--- src/rtl/arp_tx_if.sv ---
// ============================================================================
//  Module   : arp_tx_if
//  Purpose  : 64-bit AXI-Stream link from the ARP transmit engine to the
//             MAC TX layer. The user sideband carries the Ethernet header
//             fields the MAC layer needs to prepend.
//  Signals  : data  [63:0] payload, MSB = first byte on the wire
//             user  [79:0] {len[15:0], dst_mac[47:0], ethertype[15:0]}
//             keep  [7:0]  byte enables, MSB-aligned
//             last         final beat of the frame
//             valid        beat valid (source)
//             ready        beat accepted (sink)
//  Revision : 1.0 - initial release
// ============================================================================
`default_nettype none

interface arp_tx_if;
   logic [63:0] data;
   logic [79:0] user;
   logic [7:0]  keep;
   logic        last;
   logic        valid;
   logic        ready;

   modport master (output data, output user, output keep, output last,
                   output valid, input ready);
   modport slave  (input data, input user, input keep, input last,
                   input valid, output ready);
endinterface

`default_nettype wire

--- src/rtl/arp_tx.sv ---
// ============================================================================
//  Module   : arp_tx
//  Purpose  : ARP transmit engine. Builds 28-byte ARP request/reply payloads
//             and streams them as four 64-bit beats to the MAC TX layer.
//  Ports    : i_clk / i_rst        clock, synchronous active-high reset
//             i_dymanic_src_ip     new local IP, loaded on i_src_ip_valid
//             i_recv_target_*      peer MAC/IP capture from the ARP receiver
//             i_arp_reply          pulse: queue a reply to the captured peer
//             i_arp_req / _ip      pulse: queue a request for i_arp_req_ip
//             o_busy               frame in progress (LOAD or SEND)
//             m_axis_mac           AXI-Stream master towards the MAC layer
//  Revision : 1.0 - initial release
// ============================================================================
`default_nettype none

module arp_tx #(
   parameter logic [31:0] P_SRC_IP_ADDR  = {8'd192, 8'd168, 8'd100, 8'd99},
   parameter logic [47:0] P_SRC_MAC_ADDR = 48'h01_02_03_04_05_06
) (
   input  wire logic        i_clk,
   input  wire logic        i_rst,
   input  wire logic [31:0] i_dymanic_src_ip,
   input  wire logic        i_src_ip_valid,
   input  wire logic [47:0] i_recv_target_mac,
   input  wire logic [31:0] i_recv_target_ip,
   input  wire logic        i_recv_target_valid,
   input  wire logic        i_arp_reply,
   input  wire logic [31:0] i_arp_req_ip,
   input  wire logic        i_arp_req,
   output logic             o_busy,
   arp_tx_if.master         m_axis_mac
);

   typedef enum logic [1:0] {
      IDLE = 2'd0,
      LOAD = 2'd1,
      SEND = 2'd2
   } state_t;

   state_t      state;
   state_t      state_nxt;

   logic [31:0] local_ip;
   logic [47:0] peer_mac;
   logic [31:0] peer_ip;
   logic        reply_pend;
   logic        req_pend;
   logic [31:0] req_ip;

   // Frame snapshot, frozen for the whole of SEND
   logic        cur_reply;
   logic [31:0] snap_spa;
   logic [47:0] snap_tha;
   logic [31:0] snap_tpa;
   logic [47:0] snap_dst;
   logic [1:0]  beat;

   logic        start;
   logic        accept;
   logic        clr_reply;
   logic        clr_req;
   logic [15:0] oper;

   // ------------------------------------------------------------------------
   // State register
   // ------------------------------------------------------------------------
   always_ff @(posedge i_clk) begin
      if (i_rst) state <= IDLE;
      else       state <= state_nxt;
   end

   // ------------------------------------------------------------------------
   // Next state and stream outputs
   // ------------------------------------------------------------------------
   always_comb begin
      state_nxt        = state;
      start            = 1'b0;
      accept           = 1'b0;
      oper             = cur_reply ? 16'd2 : 16'd1;
      m_axis_mac.valid = 1'b0;
      m_axis_mac.data  = 64'd0;
      m_axis_mac.keep  = 8'h00;
      m_axis_mac.last  = 1'b0;
      m_axis_mac.user  = 80'd0;

      case (state)
         IDLE: begin
            if (reply_pend || req_pend) begin
               start     = 1'b1;
               state_nxt = LOAD;
            end
         end
         LOAD: begin
            state_nxt = SEND;
         end
         SEND: begin
            // valid is a pure function of state, never of ready
            m_axis_mac.valid = 1'b1;
            accept           = m_axis_mac.ready;
            m_axis_mac.user  = {16'd28, snap_dst, 16'h0806};
            m_axis_mac.keep  = 8'hFF;
            case (beat)
               2'd0: m_axis_mac.data = {16'h0001, 16'h0800, 8'd6, 8'd4, oper};
               2'd1: m_axis_mac.data = {P_SRC_MAC_ADDR, snap_spa[31:16]};
               2'd2: m_axis_mac.data = {snap_spa[15:0], snap_tha};
               default: begin
                  m_axis_mac.data = {snap_tpa, 32'd0};
                  m_axis_mac.keep = 8'hF0;
                  m_axis_mac.last = 1'b1;
               end
            endcase
            if (accept && beat == 2'd3) state_nxt = IDLE;
         end
         default: state_nxt = IDLE;
      endcase
   end

   // The pending flag of the frame being loaded drops as it enters SEND.
   // A new pulse on that same edge wins, so it is never lost.
   assign clr_reply = (state == LOAD) &&  cur_reply;
   assign clr_req   = (state == LOAD) && !cur_reply;

   // ------------------------------------------------------------------------
   // Datapath registers
   // ------------------------------------------------------------------------
   always_ff @(posedge i_clk) begin
      if (i_rst) begin
         local_ip   <= P_SRC_IP_ADDR;
         peer_mac   <= 48'd0;
         peer_ip    <= 32'd0;
         reply_pend <= 1'b0;
         req_pend   <= 1'b0;
         req_ip     <= 32'd0;
         cur_reply  <= 1'b0;
         snap_spa   <= 32'd0;
         snap_tha   <= 48'd0;
         snap_tpa   <= 32'd0;
         snap_dst   <= 48'd0;
         beat       <= 2'd0;
         o_busy     <= 1'b0;
      end else begin
         if (i_src_ip_valid) local_ip <= i_dymanic_src_ip;

         if (i_recv_target_valid) begin
            peer_mac <= i_recv_target_mac;
            peer_ip  <= i_recv_target_ip;
         end

         reply_pend <= i_arp_reply | (reply_pend & ~clr_reply);
         req_pend   <= i_arp_req   | (req_pend   & ~clr_req);
         if (i_arp_req) req_ip <= i_arp_req_ip;

         // Reply has priority when both are pending
         if (start) begin
            cur_reply <= reply_pend;
            o_busy    <= 1'b1;
         end

         if (state == LOAD) begin
            snap_spa <= local_ip;
            snap_tha <= cur_reply ? peer_mac : 48'd0;
            snap_tpa <= cur_reply ? peer_ip  : req_ip;
            snap_dst <= cur_reply ? peer_mac : 48'hFFFF_FFFF_FFFF;
            beat     <= 2'd0;
         end

         if (accept) begin
            beat <= beat + 2'd1;
            if (beat == 2'd3) o_busy <= 1'b0;
         end
      end
   end

endmodule

`default_nettype wire

--- src/flat_wrapper.sv ---
// flat-port wrapper written by rule: the top's interface ports become plain ports
module arp_tx_flat 
#(
   parameter logic [31:0] P_SRC_IP_ADDR  = {8'd192, 8'd168, 8'd100, 8'd99},
   parameter logic [47:0] P_SRC_MAC_ADDR = 48'h01_02_03_04_05_06
)
  (i_clk, i_rst, i_dymanic_src_ip, i_src_ip_valid, i_recv_target_mac, i_recv_target_ip, i_recv_target_valid, i_arp_reply, i_arp_req_ip, i_arp_req, o_busy, m_axis_mac_data, m_axis_mac_user, m_axis_mac_keep, m_axis_mac_last, m_axis_mac_valid, m_axis_mac_ready);
  arp_tx_if m_axis_mac_i ();
  input  wire logic i_clk;
  input  wire logic i_rst;
  input  wire logic [31:0] i_dymanic_src_ip;
  input  wire logic i_src_ip_valid;
  input  wire logic [47:0] i_recv_target_mac;
  input  wire logic [31:0] i_recv_target_ip;
  input  wire logic i_recv_target_valid;
  input  wire logic i_arp_reply;
  input  wire logic [31:0] i_arp_req_ip;
  input  wire logic i_arp_req;
  output logic o_busy;
  output wire logic [$bits(m_axis_mac_i.data)-1:0] m_axis_mac_data;
  output wire logic [$bits(m_axis_mac_i.user)-1:0] m_axis_mac_user;
  output wire logic [$bits(m_axis_mac_i.keep)-1:0] m_axis_mac_keep;
  output wire logic [$bits(m_axis_mac_i.last)-1:0] m_axis_mac_last;
  output wire logic [$bits(m_axis_mac_i.valid)-1:0] m_axis_mac_valid;
  input wire logic [$bits(m_axis_mac_i.ready)-1:0] m_axis_mac_ready;
  assign m_axis_mac_data = m_axis_mac_i.data;
  assign m_axis_mac_user = m_axis_mac_i.user;
  assign m_axis_mac_keep = m_axis_mac_i.keep;
  assign m_axis_mac_last = m_axis_mac_i.last;
  assign m_axis_mac_valid = m_axis_mac_i.valid;
  assign m_axis_mac_i.ready = m_axis_mac_ready;
  arp_tx #(.P_SRC_IP_ADDR(P_SRC_IP_ADDR), .P_SRC_MAC_ADDR(P_SRC_MAC_ADDR)) u_core (.i_clk(i_clk), .i_rst(i_rst), .i_dymanic_src_ip(i_dymanic_src_ip), .i_src_ip_valid(i_src_ip_valid), .i_recv_target_mac(i_recv_target_mac), .i_recv_target_ip(i_recv_target_ip), .i_recv_target_valid(i_recv_target_valid), .i_arp_reply(i_arp_reply), .i_arp_req_ip(i_arp_req_ip), .i_arp_req(i_arp_req), .o_busy(o_busy), .m_axis_mac(m_axis_mac_i));
endmodule
--- config.mk ---
export PLATFORM = asap7
export DESIGN_NAME = arp_tx_flat
export DESIGN_NICKNAME = d
export VERILOG_FILES = /design/src/rtl/arp_tx_if.sv /design/src/rtl/arp_tx.sv /design/src/flat_wrapper.sv
export SDC_FILE = /design/constraint.sdc
export NUM_CORES = 1
export LEC_CHECK = 0
export BUFFER_PORTS_ARGS = -buffer_cell BUFx4_ASAP7_75t_R
export CAP_MARGIN = 30
export CELL_PAD_IN_SITES_DETAIL_PLACEMENT = 1
export CELL_PAD_IN_SITES_GLOBAL_PLACEMENT = 2
export CORE_UTILIZATION = 37
export CORNER = BC
export DETAILED_ROUTE_END_ITERATION = 10
export GPL_ROUTABILITY_DRIVEN = 0
export PLACE_DENSITY_LB_ADDON = 0.1
export SYNTH_ARGS = -nofsm -noshare
export SYNTH_HDL_FRONTEND = slang
export SYNTH_SLANG_ARGS = --single-unit
--- constraint.sdc ---
# times in ps, capacitances in fF
create_clock -name i_clk -period 180 [get_ports i_clk]
set_input_delay 0 -clock i_clk [delete_from_list [all_inputs] [get_ports i_clk]]
set_output_delay 0 -clock i_clk [all_outputs]
set_load 0.5 [all_outputs]
# After elaboration in Yosys (flattened, before gate mapping)

Index checks and enable logic that the tools add are counted.

Register bits: 312
Input port bits: 151
Output and inout port bits: 155
Logic and storage cells: 61

$add $sub $neg: 1
Equal/unequal tests: 7
Multiplexer cells: 23
Bitwise gates (word level): 6
Reduce and logical (&&, ||, !) cells: 10

Operators with widths:

| cell                | number |
|---|---|
| $pmux 64 s3         | 1 |
| $mux 48             | 2 |
| $mux 69             | 1 |
| $mux 64             | 1 |
| $mux 32             | 1 |
| $mux 2              | 5 |
| $mux 1              | 9 |
| $mux 8              | 1 |
| $eq 2x2->1 const B  | 3 |
| $pmux 2 s3          | 1 |
| $eq 2x1->1 const B  | 2 |
| $logic_not 2->1     | 2 |
| $mux 4              | 1 |
| $ne 2x1->1 const B  | 2 |
| $logic_and 1x1->1   | 3 |
| $reduce_or 3->1     | 1 |
| $add 2x1->2 const B | 1 |
| $and 1x1->1         | 2 |
| $not 1->1           | 2 |
| $or 1x1->1          | 2 |
| $reduce_and 2->1    | 1 |
| $reduce_bool 2->1   | 1 |
| $logic_not 1->1     | 1 |
| $logic_or 1x1->1    | 1 |

# Longest topological paths before layout

Gate-level depths: netlist of the first run.

Depth in word-level cells: 6
Mapped depth: 7

# Worst setup path before layout of the first run

OpenSTA, ideal clock, no wires.

Path type: flip-flop to flip-flop
From: reg u_core.state[0]
To: reg u_core.snap_spa[15]
Data arrival time: 148.6 ps
Required time: 164.8 ps
Path slack: 16.2 ps
Cell stages (with the launch flop): 8
Cell sequence: DFFHQNx1 BUFx3 INVx3 AND2x2 BUFx2 BUFx3 NAND2x1 OA211x2

Cells in the longest elaborated chain, start to end: 1

Ends and longest elaborated chain:

| item                   | RTL line      | text |
|---|---|---|
| start, declared        | arp_tx.sv:40  | `state_t state;` |
| start signal, assigned | arp_tx.sv:69  | `else state <= state_nxt;` |
| $eq 2x1->1             | arp_tx.sv:159 | `if (state == LOAD) begin` |
| end signal, assigned   | arp_tx.sv:160 | `snap_spa <= local_ip;` |
| end, declared          | arp_tx.sv:52  | `logic [31:0] snap_spa;` |

Every way passes these cells.
A chain may end at the register's enable or synchronous reset.

# Worst setup path in the final report of the first run

From: reg u_core.state[1]
To: out m_axis_mac_data[31]

Cells in the longest elaborated chain, start to end: 2

Ends and longest elaborated chain:

| item          | RTL line           | text |
|---|---|---|
| $eq 2x2->1    | arp_tx.sv:86       | `case (state)` |
| $mux 64       | arp_tx.sv:86       |  |
| end, declared | flat_wrapper.sv:20 | `output wire logic [$bits(m_axis_mac_i.data)-1:0] m_axis_mac_data;` |

Every way passes these cells.

==> results of run 1 <==
-- flip-flops by register name, indices dropped and copies added (netlist names) --
signal             flops
u_core.beat            2
u_core.o_busy          1
u_core.state           2
u_core.snap_spa       32
u_core.req_ip         32
u_core.reply_pend      1
u_core.local_ip       32
u_core.cur_reply       1
u_core.peer_ip        32
u_core.peer_mac       48
u_core.req_pend        1
u_core.snap_tpa       32
u_core.snap_tha       48
u_core.snap_dst       48
-- per-layer routing --
layer | vias to the layer above | wire length [um] | GRT usage, %
M4 | 208 | 366 | 1.96
M1 | 6625 | - | -
M7 | - | 0 | 0
M3 | 780 | 3190 | 22.2
M6 | 0 | 0 | 0
M2 | 9525 | 2490 | 24.0
M5 | 0 | 210 | 2.52
-- stage by stage --
step | utilization, % | hold slack (ps) | area [um2] | setup TNS [ps]
final | 54.9 | 0.232 | 293 | -5001
after global routing | 54.9 | -1.46 | 293 | -5806
after CTS | 50.5 | -45.2 | 269 | -4974
after detailed placement | 43.1 | 20.9 | 230 | 0
after global placement | 43.1 | 20.9 | 230 | 0
after floorplan | - | 1.19 | 201 | 0
-- cell families after synthesis --
family                 after synthesis
AO/OA/AOI/OAI                      460
flip-flops                         312
buffers and inverters              228
other                                1
AND/OR/NAND/NOR                    409
-- critical path, delay by kind of cell (launching register included) --
family	cells	cell delay, ps
simple gates	3	58
flops	1	43
buf+inv	3	47
-- area by class of cell --
cell class,instances,area (um2),area share [%]
clock buffers,29,7.89,2.69
clock inverters,3,0.583,0.199
inverters,46,2.27,0.777
multi-input cells,871,95.1,32.5
flip-flops and latches,312,91.0,31.1
well taps,170,4.96,1.69
tie cells,26,1.14,0.388
repair buffers,1011,89.8,30.7
-- placed cells by master (no fill, tap or decap), types with 2 or more instances in the layout --
| master | synthesis | layout |
|---|---|---|
| BUFx2_ASAP7_75t_R | 162 | 622 |
| DFFHQNx1_ASAP7_75t_R | 312 | 308 |
| BUFx4_ASAP7_75t_R | 0 | 219 |
| OA211x2_ASAP7_75t_R | 199 | 199 |
| NAND2x1_ASAP7_75t_R | 182 | 178 |
| AOI211x1_ASAP7_75t_R | 80 | 80 |
| AO21x1_ASAP7_75t_R | 71 | 71 |
| BUFx6f_ASAP7_75t_R | 3 | 57 |
| NOR2x1_ASAP7_75t_R | 74 | 55 |
| BUFx3_ASAP7_75t_R | 12 | 54 |
| AOI21x1_ASAP7_75t_R | 53 | 53 |
| OR3x1_ASAP7_75t_R | 51 | 51 |
| AND3x1_ASAP7_75t_R | 49 | 49 |
| BUFx4f_ASAP7_75t_R | 5 | 49 |
| OR2x2_ASAP7_75t_R | 47 | 45 |
| OAI22x1_ASAP7_75t_R | 39 | 39 |
| INVx1_ASAP7_75t_R | 41 | 35 |
| TIELOx1_ASAP7_75t_R | 1 | 26 |
| NOR2x2_ASAP7_75t_R | 0 | 19 |
| OA21x2_ASAP7_75t_R | 15 | 15 |
| BUFx16f_ASAP7_75t_R | 0 | 15 |
| BUFx12f_ASAP7_75t_R | 0 | 14 |
| NAND2x2_ASAP7_75t_R | 3 | 7 |
| INVx2_ASAP7_75t_R | 3 | 6 |
| DFFHQNx2_ASAP7_75t_R | 0 | 4 |
| OR2x6_ASAP7_75t_R | 0 | 3 |
| INVx3_ASAP7_75t_R | 1 | 3 |
| BUFx8_ASAP7_75t_R | 0 | 3 |
| BUFx24_ASAP7_75t_R | 0 | 3 |
| BUFx12_ASAP7_75t_R | 0 | 3 |
| INVx4_ASAP7_75t_R | 1 | 2 |
| AO32x1_ASAP7_75t_R | 2 | 2 |
| INVx5_ASAP7_75t_R | 0 | 2 |
-- report_power, final --
group          internal (W)  total (W)  switching [W]
Clock               0.00125    0.00225       0.000998
Sequential          0.00287    0.00304       0.000171
Combinational      0.000779    0.00137       0.000595
Total               0.00490    0.00666        0.00176
-- how the worst max path moves through the flow --
stage / from / endpoint
4_1_cts: u_core.state[1] / m_axis_mac_data[25]
6_report: u_core.state[1] / m_axis_mac_data[31]
3_5_place_dp: u_core.beat[0] / m_axis_mac_data[12]
2_1_floorplan: u_core.state[0] / u_core.snap_spa[15]
3_3_place_gp: u_core.beat[0] / m_axis_mac_data[13]
5_1_grt: u_core.state[1] / m_axis_mac_data[15]
-- repair_timing --
item / 4_1_cts / 5_1_grt
hold buffers: 367 / 254
endpoints found under the hold margin: 280 / 151
cloned: 5 / 7
endpoints found under the setup margin: 128 / 193
setup buffers: 11 / 15
pin swaps: 30 / 24
gates resized for setup: 89 / 75
==> results.txt, run 1 <==
The clock-pin slew reported for the worst setup and hold paths after clock tree synthesis is ~20 ps. The CTS tree is done. The setup slack on the worst flop-to-flop path is -4 ps. The number of hold violations in the final report is 0. The compound-cell area share of the yosys netlist came out at 28.6%.

The tree is rooted in a BUFx8_ASAP7_75t_R. The DRC violations left came out at 0. The worst path in the final design needs a cycle of 228 ps, including I/O delays and setup. Sequential elements use a little under half of the synthesized area. Walking the worst path, the cells encountered are INVx2 -> NAND2x2 -> OR2x6 -> BUFx12f -> NOR2x1 -> BUFx4. The detailed router finished its first iteration with 356 violations.

DFFHQNx1_ASAP7_75t_R takes more of the synthesized area than any other cell. The distinct cell type count of the synthesized netlist is 26. The synthesized instance count is roughly 1,400. Between clock sinks in the finished design, the worst skew comes to 8.25 ps.

Entering global routing, the biggest net connects 66 pins. The maximum frequency from static timing analysis came out at between 4000 and 5000 MHz. In the post-synthesis netlist, the cell with the most instances is DFFHQNx1_ASAP7_75t_R. Across the run, the number of max-cap violations was 0. The die outline width is about 25 um.

The via count of the first global-routing pass is around 15,000. After the last flow step, the layout net total stands at between 2,000 and 2,500. The number of warnings reported in the yosys synthesis log came out at 1. The critical register-to-register path startpoint is u_core.state[1]. The required arrival time at the worst endpoint is between 150 and 200 ps. The ratio of final minimum period to clock period came out at 127%.

The floorplan step defined a core boundary enclosing approximately 530 um2. The count of clock tree sinks came out at 312. The total die area came out at about 640 um2. The worst hold path depth came out at 6. The number of routed nets with antenna violations is 0. The first detailed-routing pass took 5 iterations. The worst hold path endpoint is u_core.local_ip[28]. The worst register-to-register path ends at u_core.o_busy.

0 antenna diodes ended up in the layout. The placed instance count came out at ~1,800. The final count of pins violating max slew was 0. Summing the areas of all xor and xnor instances in the mapped netlist gives 0% of the synthesized area. The normalized max-slew margin is roughly half. The number of standard cells in the final layout excluding fillers came out at 2,468. Counting the fill cells in the layout gives 3,691. Relative to the synthesized area, the layout overhead comes to 46.2%. The number of buffers between clock root and the deepest sink came out at 3. The sum of overflow across all layers after global routing is 0. The final reports fail on negative setup slack. The final layout contains routed wiring with a total length of around 6300 um. The critical path's largest stage delay is 43 ps. The worst setup path is launched from a flip-flop. In the synthesized netlist the dominant register cell turns out to be DFFHQNx1_ASAP7_75t_R.

The synthesized-area fraction occupied by adder cells came out at 0%. The number of levels in the clock H-tree is 1. The maximum resistive drop on vdd came out at slightly below 10 mV. The number of rows created at floorplan is 85. The first global-routing pass estimated ~8600 um of wire. The netlist area before placement is between 200 and 250 um2.

The average size of a mapped cell is about 0.14 um2. The data arrival time at the worst-slack endpoint came out at ~230 ps. The maximum fanout along the worst path is 6. The HPWL after detailed placement is 3740 um.

Setup violations remaining at the end of the flow were counted as 131. The post-placement worst setup slack came out at 1.30 ps. The worst-case setup margin in the final layout came out at -48.1 ps. The count of state elements after synthesis is roughly 310. STA classifies the critical path endpoint as an output port.

The average wire per standard cell is roughly 2.5 um. For this design, the slowest cell found on the critical path is DFFHQNx1_ASAP7_75t_R. The number of top-level pins came out at around 300. The post-route total power came out at 0.00666 W.

The top cell type's share of synthesized area came out at 45.4%. The initial utilization of the core area, before any placement, comes to a little under two fifths. In this run the most critical hold path is launched from i_dymanic_src_ip[28]. Setup repair after global routing could not meet its margin everywhere. The clock latency reported for the late side of the worst-skew pair is 71 ps. For the pin with the worst max-slew slack, the measured transition is about 160 ps. The worst register-to-register path has a depth of 9. For this design the ratio of total power to cell area is between 20,000 and 25,000 nW/um2. The post-synthesis simple-gate area fraction came out at between 10% and 20%. The proportion of register bits with asynchronous set or reset after synthesis came out at 0%.

Sorting the synthesized cells by how often they occur yields 312 x DFFHQNx1_ASAP7_75t_R, 199 x OA211x2_ASAP7_75t_R, 182 x NAND2x1_ASAP7_75t_R. The flow ran to the end, but the final reports show violations. The count of vias placed by the detailed router came out at approximately 17,000. Port buffering added between 200 and 300 buffers. After synthesis, the largest family of logic cells by area is compound AO/OA/AOI/OAI gates.

The worst hold path belongs to the class in2reg. The worst setup path is of the reg2out kind. The reported leakage power is 192 nW. The die extent in y is approximately 25 um. The number of CTS-inserted buffers is 18. In the final layout, the share of cells above drive strength 1 is between 50% and 60%. The per-cell via count in the routed design came out at 6.94. Sorting the synthesized cells by area gives the leading types as DFFHQNx1_ASAP7_75t_R 45%, OA211x2_ASAP7_75t_R 12%, NAND2x1_ASAP7_75t_R 8.0%. The total routing usage reported by global routing is approximately a tenth.
Note: power is estimated with default switching activity, not from simulation.
==> inputs of run 2 (changes only) <==
ABC_AREA = 1   (was default)
CORE_UTILIZATION = 36   (was 37)
==> results.txt, run 2 <==
Outcome: complete, but fails checks (unchanged). Violated checks: negative setup slack (unchanged). The minimum period implied by the final worst setup slack came to 229 ps (was 228 ps).

The number of buffers between clock root and the deepest sink came to 3 (unchanged). The slowest stage cell on the critical path is DFFHQNx1_ASAP7_75t_R (unchanged). Most frequent cells after synthesis: 312 x DFFHQNx1_ASAP7_75t_R, 227 x OA21x2_ASAP7_75t_R, 191 x AO21x1_ASAP7_75t_R (was 312 x DFFHQNx1_ASAP7_75t_R, 199 x OA211x2_ASAP7_75t_R, 182 x NAND2x1_ASAP7_75t_R).

The worst reg2reg path depth is 7 (was 9). The critical path class is reg2out (unchanged). The area of the placeable core came out at 558 um2 (was 533 um2).

The register area share after synthesis came out at 44.7% (was 45.4%). The number of nets in the layout is 2,681 (was 2,437). The M3 wirelength from detailed routing is 3290 um (was 3190 um).

The category of cells accounting for the largest share of critical-path delay is buffers and inverters (was simple AND/OR/NAND/NOR gates). The number of I/O port buffers came to 279 (unchanged). Unrepaired setup endpoints after global routing: yes (unchanged). The critical path's largest stage delay came out at 39 ps (was 43 ps). The number of levels in the clock H-tree came out at 1 (unchanged). The post-placement worst setup slack came out at 8.89 ps (was 1.30 ps).

The via count of the first global-routing pass came out at 16,000 (was 15,500). The worst hold path depth is 5 (was 6). The count of vias placed by the detailed router came out at 18,000 (was 17,100).

The count of antenna diodes in the layout is 0 (unchanged). The proportion of register bits with asynchronous set or reset after synthesis is 0% (unchanged). The wire length of the first global-routing pass came out at 9030 um (was 8550 um). The final count of pins violating max slew came out at 0 (unchanged). The path type of the worst min-delay path is in2reg (unchanged).

The post-synthesis to final-layout area growth is 52.4% (was 46.2%). The average size of a mapped cell is 0.132 um2 (was 0.142 um2). The launching element type of the critical path is a flip-flop (unchanged). The reported leakage power is 207 nW (was 192 nW). The buffers plus inverters on the worst setup path came out at 5 (was 3).

The first-pass iteration count of the detailed router came out at 4 (was 5). The maximum fanout along the worst path was 6 (unchanged). The leading cell type by number of instances after synthesis is DFFHQNx1_ASAP7_75t_R (unchanged). The root buffer selected by CTS is BUFx8_ASAP7_75t_R (unchanged). The cell accounting for the most synthesized area was DFFHQNx1_ASAP7_75t_R (unchanged).

The CTS tree is done (unchanged). The max-cap check violation count came out at 0 (unchanged). The number of hold violations in the final report came to 0 (unchanged).

The number of rows created at floorplan is 87 (was 85). The sum of overflow across all layers after global routing came out at 0 (unchanged). The detailed-routed wire length on M4 came out at 440 um (was 366 um).

The worst-case setup margin in the final layout came out at -48.9 ps (was -48.1 ps). Highest-count cells in the layout ignoring fill and taps: 719 x BUFx2_ASAP7_75t_R, 311 x DFFHQNx1_ASAP7_75t_R, 227 x OA21x2_ASAP7_75t_R (was 622 x BUFx2_ASAP7_75t_R, 308 x DFFHQNx1_ASAP7_75t_R, 219 x BUFx4_ASAP7_75t_R). The DRC violations left came out at 0 (unchanged). The worst setup skew after layout is 6.43 ps (was 8.25 ps). The post-route total power came out at 0.00678 W (was 0.00666 W). The average wire per standard cell is 2.44 um (was 2.54 um). The prevailing post-synth register cell is DFFHQNx1_ASAP7_75t_R (unchanged).

The distinct cell type count of the synthesized netlist came out at 23 (was 26). Top cells by area, synth: DFFHQNx1_ASAP7_75t_R 45%, OA21x2_ASAP7_75t_R 11%, AOI21x1_ASAP7_75t_R 10% (was DFFHQNx1_ASAP7_75t_R 45%, OA211x2_ASAP7_75t_R 12%, NAND2x1_ASAP7_75t_R 8.0%). The clock-pin slew reported for the worst setup and hold paths after clock tree synthesis is 14 ps (was 20 ps).

The data arrival time at the worst-slack endpoint is 229 ps (was 228 ps). The commonest non-fill, non-tap cell in the layout is BUFx2_ASAP7_75t_R (unchanged). The fraction of layout instances using a drive strength above 1 came out at 58.3% (was 58.7%).

The required arrival time at the worst endpoint came out at 180 ps (about the same). The post-layout instance area came out at 310 um2 (was 293 um2). The effective utilization at floorplan is 36.5% (was 37.6%). The per-cell via count in the routed design is 6.62 (was 6.94). The total routing usage reported by global routing is 10.6% (was 10.5%). The clock latency reported for the late side of the worst-skew pair came out at 68 ps (was 71 ps). The maximum resistive drop on vdd came out at 8.47 mV (was 9.80 mV). The count of state elements after synthesis is 312 (unchanged). The die outline width came out at 25.8 um (was 25.3 um). Crit-path cells: BUFx3 -> NAND2x2 -> INVx4 -> NAND2x2 -> BUFx6f -> BUFx12f -> OAI22x1 -> BUFx4f (was INVx2 -> NAND2x2 -> OR2x6 -> BUFx12f -> NOR2x1 -> BUFx4). The number of top-level pins is 306 (unchanged). The wire length reported by the detailed router is 6630 um (was 6260 um).

The number of CTS-inserted buffers came out at 18 (unchanged). The placed instance area is 233 um2 (was 230 um2). The critical path depth in cells is 8 (was 6). The areal power density over the cells came out at 21,900 nW/um2 (was 22,800 nW/um2). The number of design-rule violations left by the first detailed-router iteration came out at 195 (was 356). The pin count of the biggest net entering global routing is 76 (was 66).

The number of routed nets with antenna violations is 0 (unchanged). The top cell type's share of synthesized area came to 44.7% (was 45.4%). The post-route M2 wirelength is 2670 um (was 2490 um).

The normalized max-slew margin came out at 50.4% (was 48.7%). The count of final setup violators is 129 (was 131). The ratio of final minimum period to clock period came out at 127% (about the same). The number of warnings reported in the yosys synthesis log is 1 (unchanged).

Among the stages of the critical path, the cell type that occurs most often is NAND2x2_ASAP7_75t_R. The transition time of the tightest slew-check pin came out at 159 ps (was 164 ps). The count of clock tree sinks is 312 (unchanged). The worst hold-check slack is 1.52 ps (was 0.232 ps).

The total die area is 665 um2 (was 638 um2). The half-perimeter wire length after detailed placement came out at 3770 um (was 3740 um). The netlist area before placement came out at 204 um2 (was 200 um2). The synthesized instance count came to 1,542 (was 1,410). The endpoint class of the critical path was an output port (unchanged). The die extent in y is 25.8 um (was 25.3 um). Largest regs: u_core.peer_mac (48), u_core.snap_dst (48), u_core.snap_tha (48) (unchanged). The maximum frequency from static timing analysis came out at 4370 MHz (was 4380 MHz).
run 2: cell types whose count changed in the layout (fill, tap and decap cells not counted), moves of 51 or more:
cell                  delta
OA21x2_ASAP7_75t_R     +212
OA211x2_ASAP7_75t_R    -177
AOI21x1_ASAP7_75t_R    +130
AO21x1_ASAP7_75t_R     +120
BUFx2_ASAP7_75t_R       +97
INVx1_ASAP7_75t_R       +87
AOI211x1_ASAP7_75t_R    -73
OR3x1_ASAP7_75t_R       -51
run 2: path summary, 6_finish.rpt:
path                        from  slack, ps                   to
max              u_core.state[0]        -49  m_axis_mac_data[39]
max reg2reg      u_core.state[0]         -1  u_core.snap_tpa[11]
min               i_src_ip_valid          2  u_core.local_ip[10]
min reg2reg  u_core.peer_mac[21]         33  u_core.snap_dst[21]
run 2: logic make-up (layout without fill, tap and decap cells):
| family | Yosys count | count (layout) | synth area share [%] |
|---|---|---|---|
| AND/OR/NAND/NOR | 242 | 242 | 10.6 |
| AO/OA/AOI/OAI | 685 | 685 | 35.6 |
| other | 1 | 26 | 0.0215 |
| buffers and inverters | 302 | 1277 | 9.13 |
| flip-flops | 312 | 312 | 44.7 |
run 2: per-stage QoR:
step	util (%)	TNS [ps]	instances
after floorplan	-	0	1567
after global placement	41.7	0	1909
after detailed placement	41.7	0	1909
after CTS	50.9	-5025	2389
after global routing	55.6	-6639	2716
final	55.6	-4958	2716
run 2: worst min-delay path: cells and delay by family:
kind,cells,cell delay (ps)
AO/OA/AOI/OAI,1,9
buffers and inverters,4,69
run 2: timing repair:
action / 4_1_cts / 5_1_grt
setup endpoints to repair: 128 / 164
cloned: 14 / 1
pin swaps: 24 / 18
hold buffers: 400 / 317
hold endpoints to repair: 312 / 294
gates resized for setup: 267 / 72
setup buffers: 34 / 14
run 2: metal layers:
layer  up-vias  track usage (%)  part of all wire, %
M1        7040                -                    -
M2        9976             24.3                   40
M3         755             21.5                   50
M4         201             3.04                  6.6
M5           0             2.82                  3.3
M6           0                0                    0
M7           -                0                    0
run 2: where the power goes:
group,internal [W],leakage (nW),switching [W],total (W)
Combinational,0.000870,149,0.000681,0.00155
Sequential,0.00284,50.3,0.000142,0.00298
Clock,0.00125,8.16,0.00100,0.00225
Total,0.00496,207,0.00182,0.00678
run 2: cell type report:
class	instances	area, um2
clock buffers	26	7.74
well taps	174	5.07
multi-input cells	927	97.5
repair buffers	1113	102
inverters	132	5.99
tie cells	26	1.14
clock inverters	6	0.525
flip-flops and latches	312	91.0
fillers	3972	248
==> inputs of run 3 (changes only) <==
CORE_UTILIZATION = 33   (was 36)
SLEW_MARGIN = 20   (was default)
clock period = 200 ps   (was 180 ps; I/O delays follow)
==> results.txt, run 3 (synthesis gave the netlist of run 2 again) <==
The final count of pins violating max slew is 0 (unchanged). The first-pass iteration count of the detailed router came to 3 (was 4). The post-placement worst setup slack came to 4.75 ps (was 8.89 ps). The maximum frequency from static timing analysis is between 4000 and 5000 MHz.

The endpoint class of the critical path is an output port (unchanged). The placed instance area is 232 um2 (was 233 um2). The total routing usage reported by global routing came to 9.97% (was 10.6%). The wire length of the first global-routing pass came out at 9150 um (was 9030 um).

The total die area came out at 721 um2 (was 665 um2). The number of levels in the clock H-tree came to 1 (unchanged). The maximum resistive drop on vdd came out at 7.47 mV (was 8.47 mV). The number of CTS-inserted buffers is 19 (was 18).

The ratio of final minimum period to clock period came out at 114%. The number of rows created at floorplan is 91 (was 87). The worst-case setup margin in the final layout came out at -28.6 ps (was -48.9 ps). The number of design-rule violations left by the first detailed-router iteration is 152 (was 195). Unrepaired setup endpoints after global routing: yes (unchanged). The count of antenna diodes in the layout came out at 0 (unchanged). The sum of overflow across all layers after global routing is 0 (unchanged).

The data arrival time at the worst-slack endpoint came out at 229 ps (about the same). The worst hold path depth is 5 (unchanged). The reported leakage power came out at 197 nW (was 207 nW). The count of final setup violators is 128 (was 129).

The DRC violations left is 0 (unchanged). The critical path class is reg2out (unchanged). The sum of negative setup slack is -2514 ps (was -4958 ps). The number of buffers between clock root and the deepest sink came out at 3 (unchanged). The path type of the worst min-delay path is in2reg (unchanged). The normalized max-slew margin is 62.6% (was 50.4%). The number of nets in the layout was 2,698 (was 2,681). The die outline width came out at 26.8 um (was 25.8 um).

The areal power density over the cells is 19,300 nW/um2 (was 21,900 nW/um2). The count of clock tree sinks is 312 (unchanged). Largest regs: u_core.peer_mac (48), u_core.snap_dst (48), u_core.snap_tha (48) (unchanged). The launching element type of the critical path is a flip-flop (unchanged). The die extent in y is 26.8 um (was 25.8 um). The post-layout instance area came out at 305 um2 (was 310 um2). The worst setup skew after layout is 7.65 ps (was 6.43 ps). The clock-pin slew reported for the worst setup and hold paths after clock tree synthesis is 14 ps (about the same).

The worst reg2reg path depth is 6 (was 7). The number of top-level pins came out at 306 (unchanged). The post-route total power came out at 0.00588 W (was 0.00678 W). The number of hold violations in the final report is 0 (unchanged). Violated checks: negative setup slack (unchanged).

The transition time of the tightest slew-check pin came to 120 ps (was 159 ps). The clock latency reported for the late side of the worst-skew pair is 70 ps (was 68 ps). The fraction of layout instances using a drive strength above 1 came out at 57.4% (was 58.3%). The CTS tree is done (unchanged). The via count of the first global-routing pass is 16,100 (was 16,000). The number of I/O port buffers is 279 (unchanged). The average wire per standard cell is 2.46 um (was 2.44 um). The post-synthesis to final-layout area growth came out at 49.8% (was 52.4%). The final core area utilization is 50.1% (was 55.6%). The max-cap check violation count was 0 (unchanged). Highest-count cells in the layout ignoring fill and taps: 758 x BUFx2_ASAP7_75t_R, 310 x DFFHQNx1_ASAP7_75t_R, 227 x OA21x2_ASAP7_75t_R (was 719 x BUFx2_ASAP7_75t_R, 311 x DFFHQNx1_ASAP7_75t_R, 227 x OA21x2_ASAP7_75t_R). The per-cell via count in the routed design was 6.56 (was 6.62).

The number of routed nets with antenna violations is 0 (unchanged). The pin count of the biggest net entering global routing came out at 74 (was 76). The minimum period implied by the final worst setup slack came out at between 200 and 250 ps. The maximum fanout along the worst path came to 14 (was 6). The commonest non-fill, non-tap cell in the layout was BUFx2_ASAP7_75t_R (unchanged). The area of the placeable core came out at 609 um2 (was 558 um2).

The effective utilization at floorplan is 33.4% (was 36.5%). Outcome: complete, but fails checks (unchanged). The half-perimeter wire length after detailed placement is 3960 um (was 3770 um).

The wire length reported by the detailed router came out at 6730 um (was 6630 um). The root buffer selected by CTS is BUFx8_ASAP7_75t_R (unchanged). The count of vias placed by the detailed router came out at 18,000 (about the same). The required arrival time at the worst endpoint came out at 200 ps (was 180 ps).
-- run 3: timing repair --
action,in CTS,in global routing
hold endpoints to repair,226,194
endpoints found under the setup margin,128,119
hold buffers,397,360
cloned,8,1
setup buffers,25,7
gates resized for setup,131,65
pin swaps,19,27
-- run 3: power by group --
group	switching (W)	internal (W)	leakage, nW
combinational	0.000594	0.000743	140
clock	0.000915	0.000951	7.09
sequential	0.000118	0.00256	50.3
total	0.00163	0.00425	197
-- run 3: cell type report --
type,instances,area [um2]
Multi-Input combinational cell,927,95.9
Tap cell,182,5.31
Clock buffer,26,6.66
Sequential cell,312,91.0
Clock inverter,6,0.919
Timing Repair Buffer,1129,98.3
Fill cell,4277,304
Tie cell,26,1.14
Inverter,132,5.99
-- run 3: worst paths after layout --
kind                       start                   to  slack [ps]
min          i_recv_target_valid   u_core.peer_ip[10]           3
min reg2reg   u_core.peer_mac[4]   u_core.snap_dst[4]          31
max              u_core.state[0]  m_axis_mac_data[60]         -29
max reg2reg      u_core.state[1]  u_core.snap_tha[26]           9
-- run 3: worst max-delay path, stage by stage (launching register included) --
cell	delay, ps
DFFHQNx1_ASAP7_75t_R	39
BUFx3_ASAP7_75t_R	18
NAND2x2_ASAP7_75t_R	13
INVx5_ASAP7_75t_R	8
BUFx6f_ASAP7_75t_R	14
NAND2x2_ASAP7_75t_R	10
BUFx6f_ASAP7_75t_R	19
OAI22x1_ASAP7_75t_R	11
BUFx4_ASAP7_75t_R	20
-- run 3: metal layers --
layer	vias to the layer above	wire length, um	track usage [%]
M7	-	0	0
M1	7073	-	-
M4	199	375	2.15
M3	677	3360	19.9
M5	0	201	2.35
M2	10000	2790	24.0
M6	0	0	0
-- run 3: stage by stage --
step	cells	hold slack, ps
finish	2740	3.24
detailed placement	1913	20.7
global route	2740	-1.05
floorplan	1567	1.73
CTS	2374	-50.0
global placement	1912	20.7
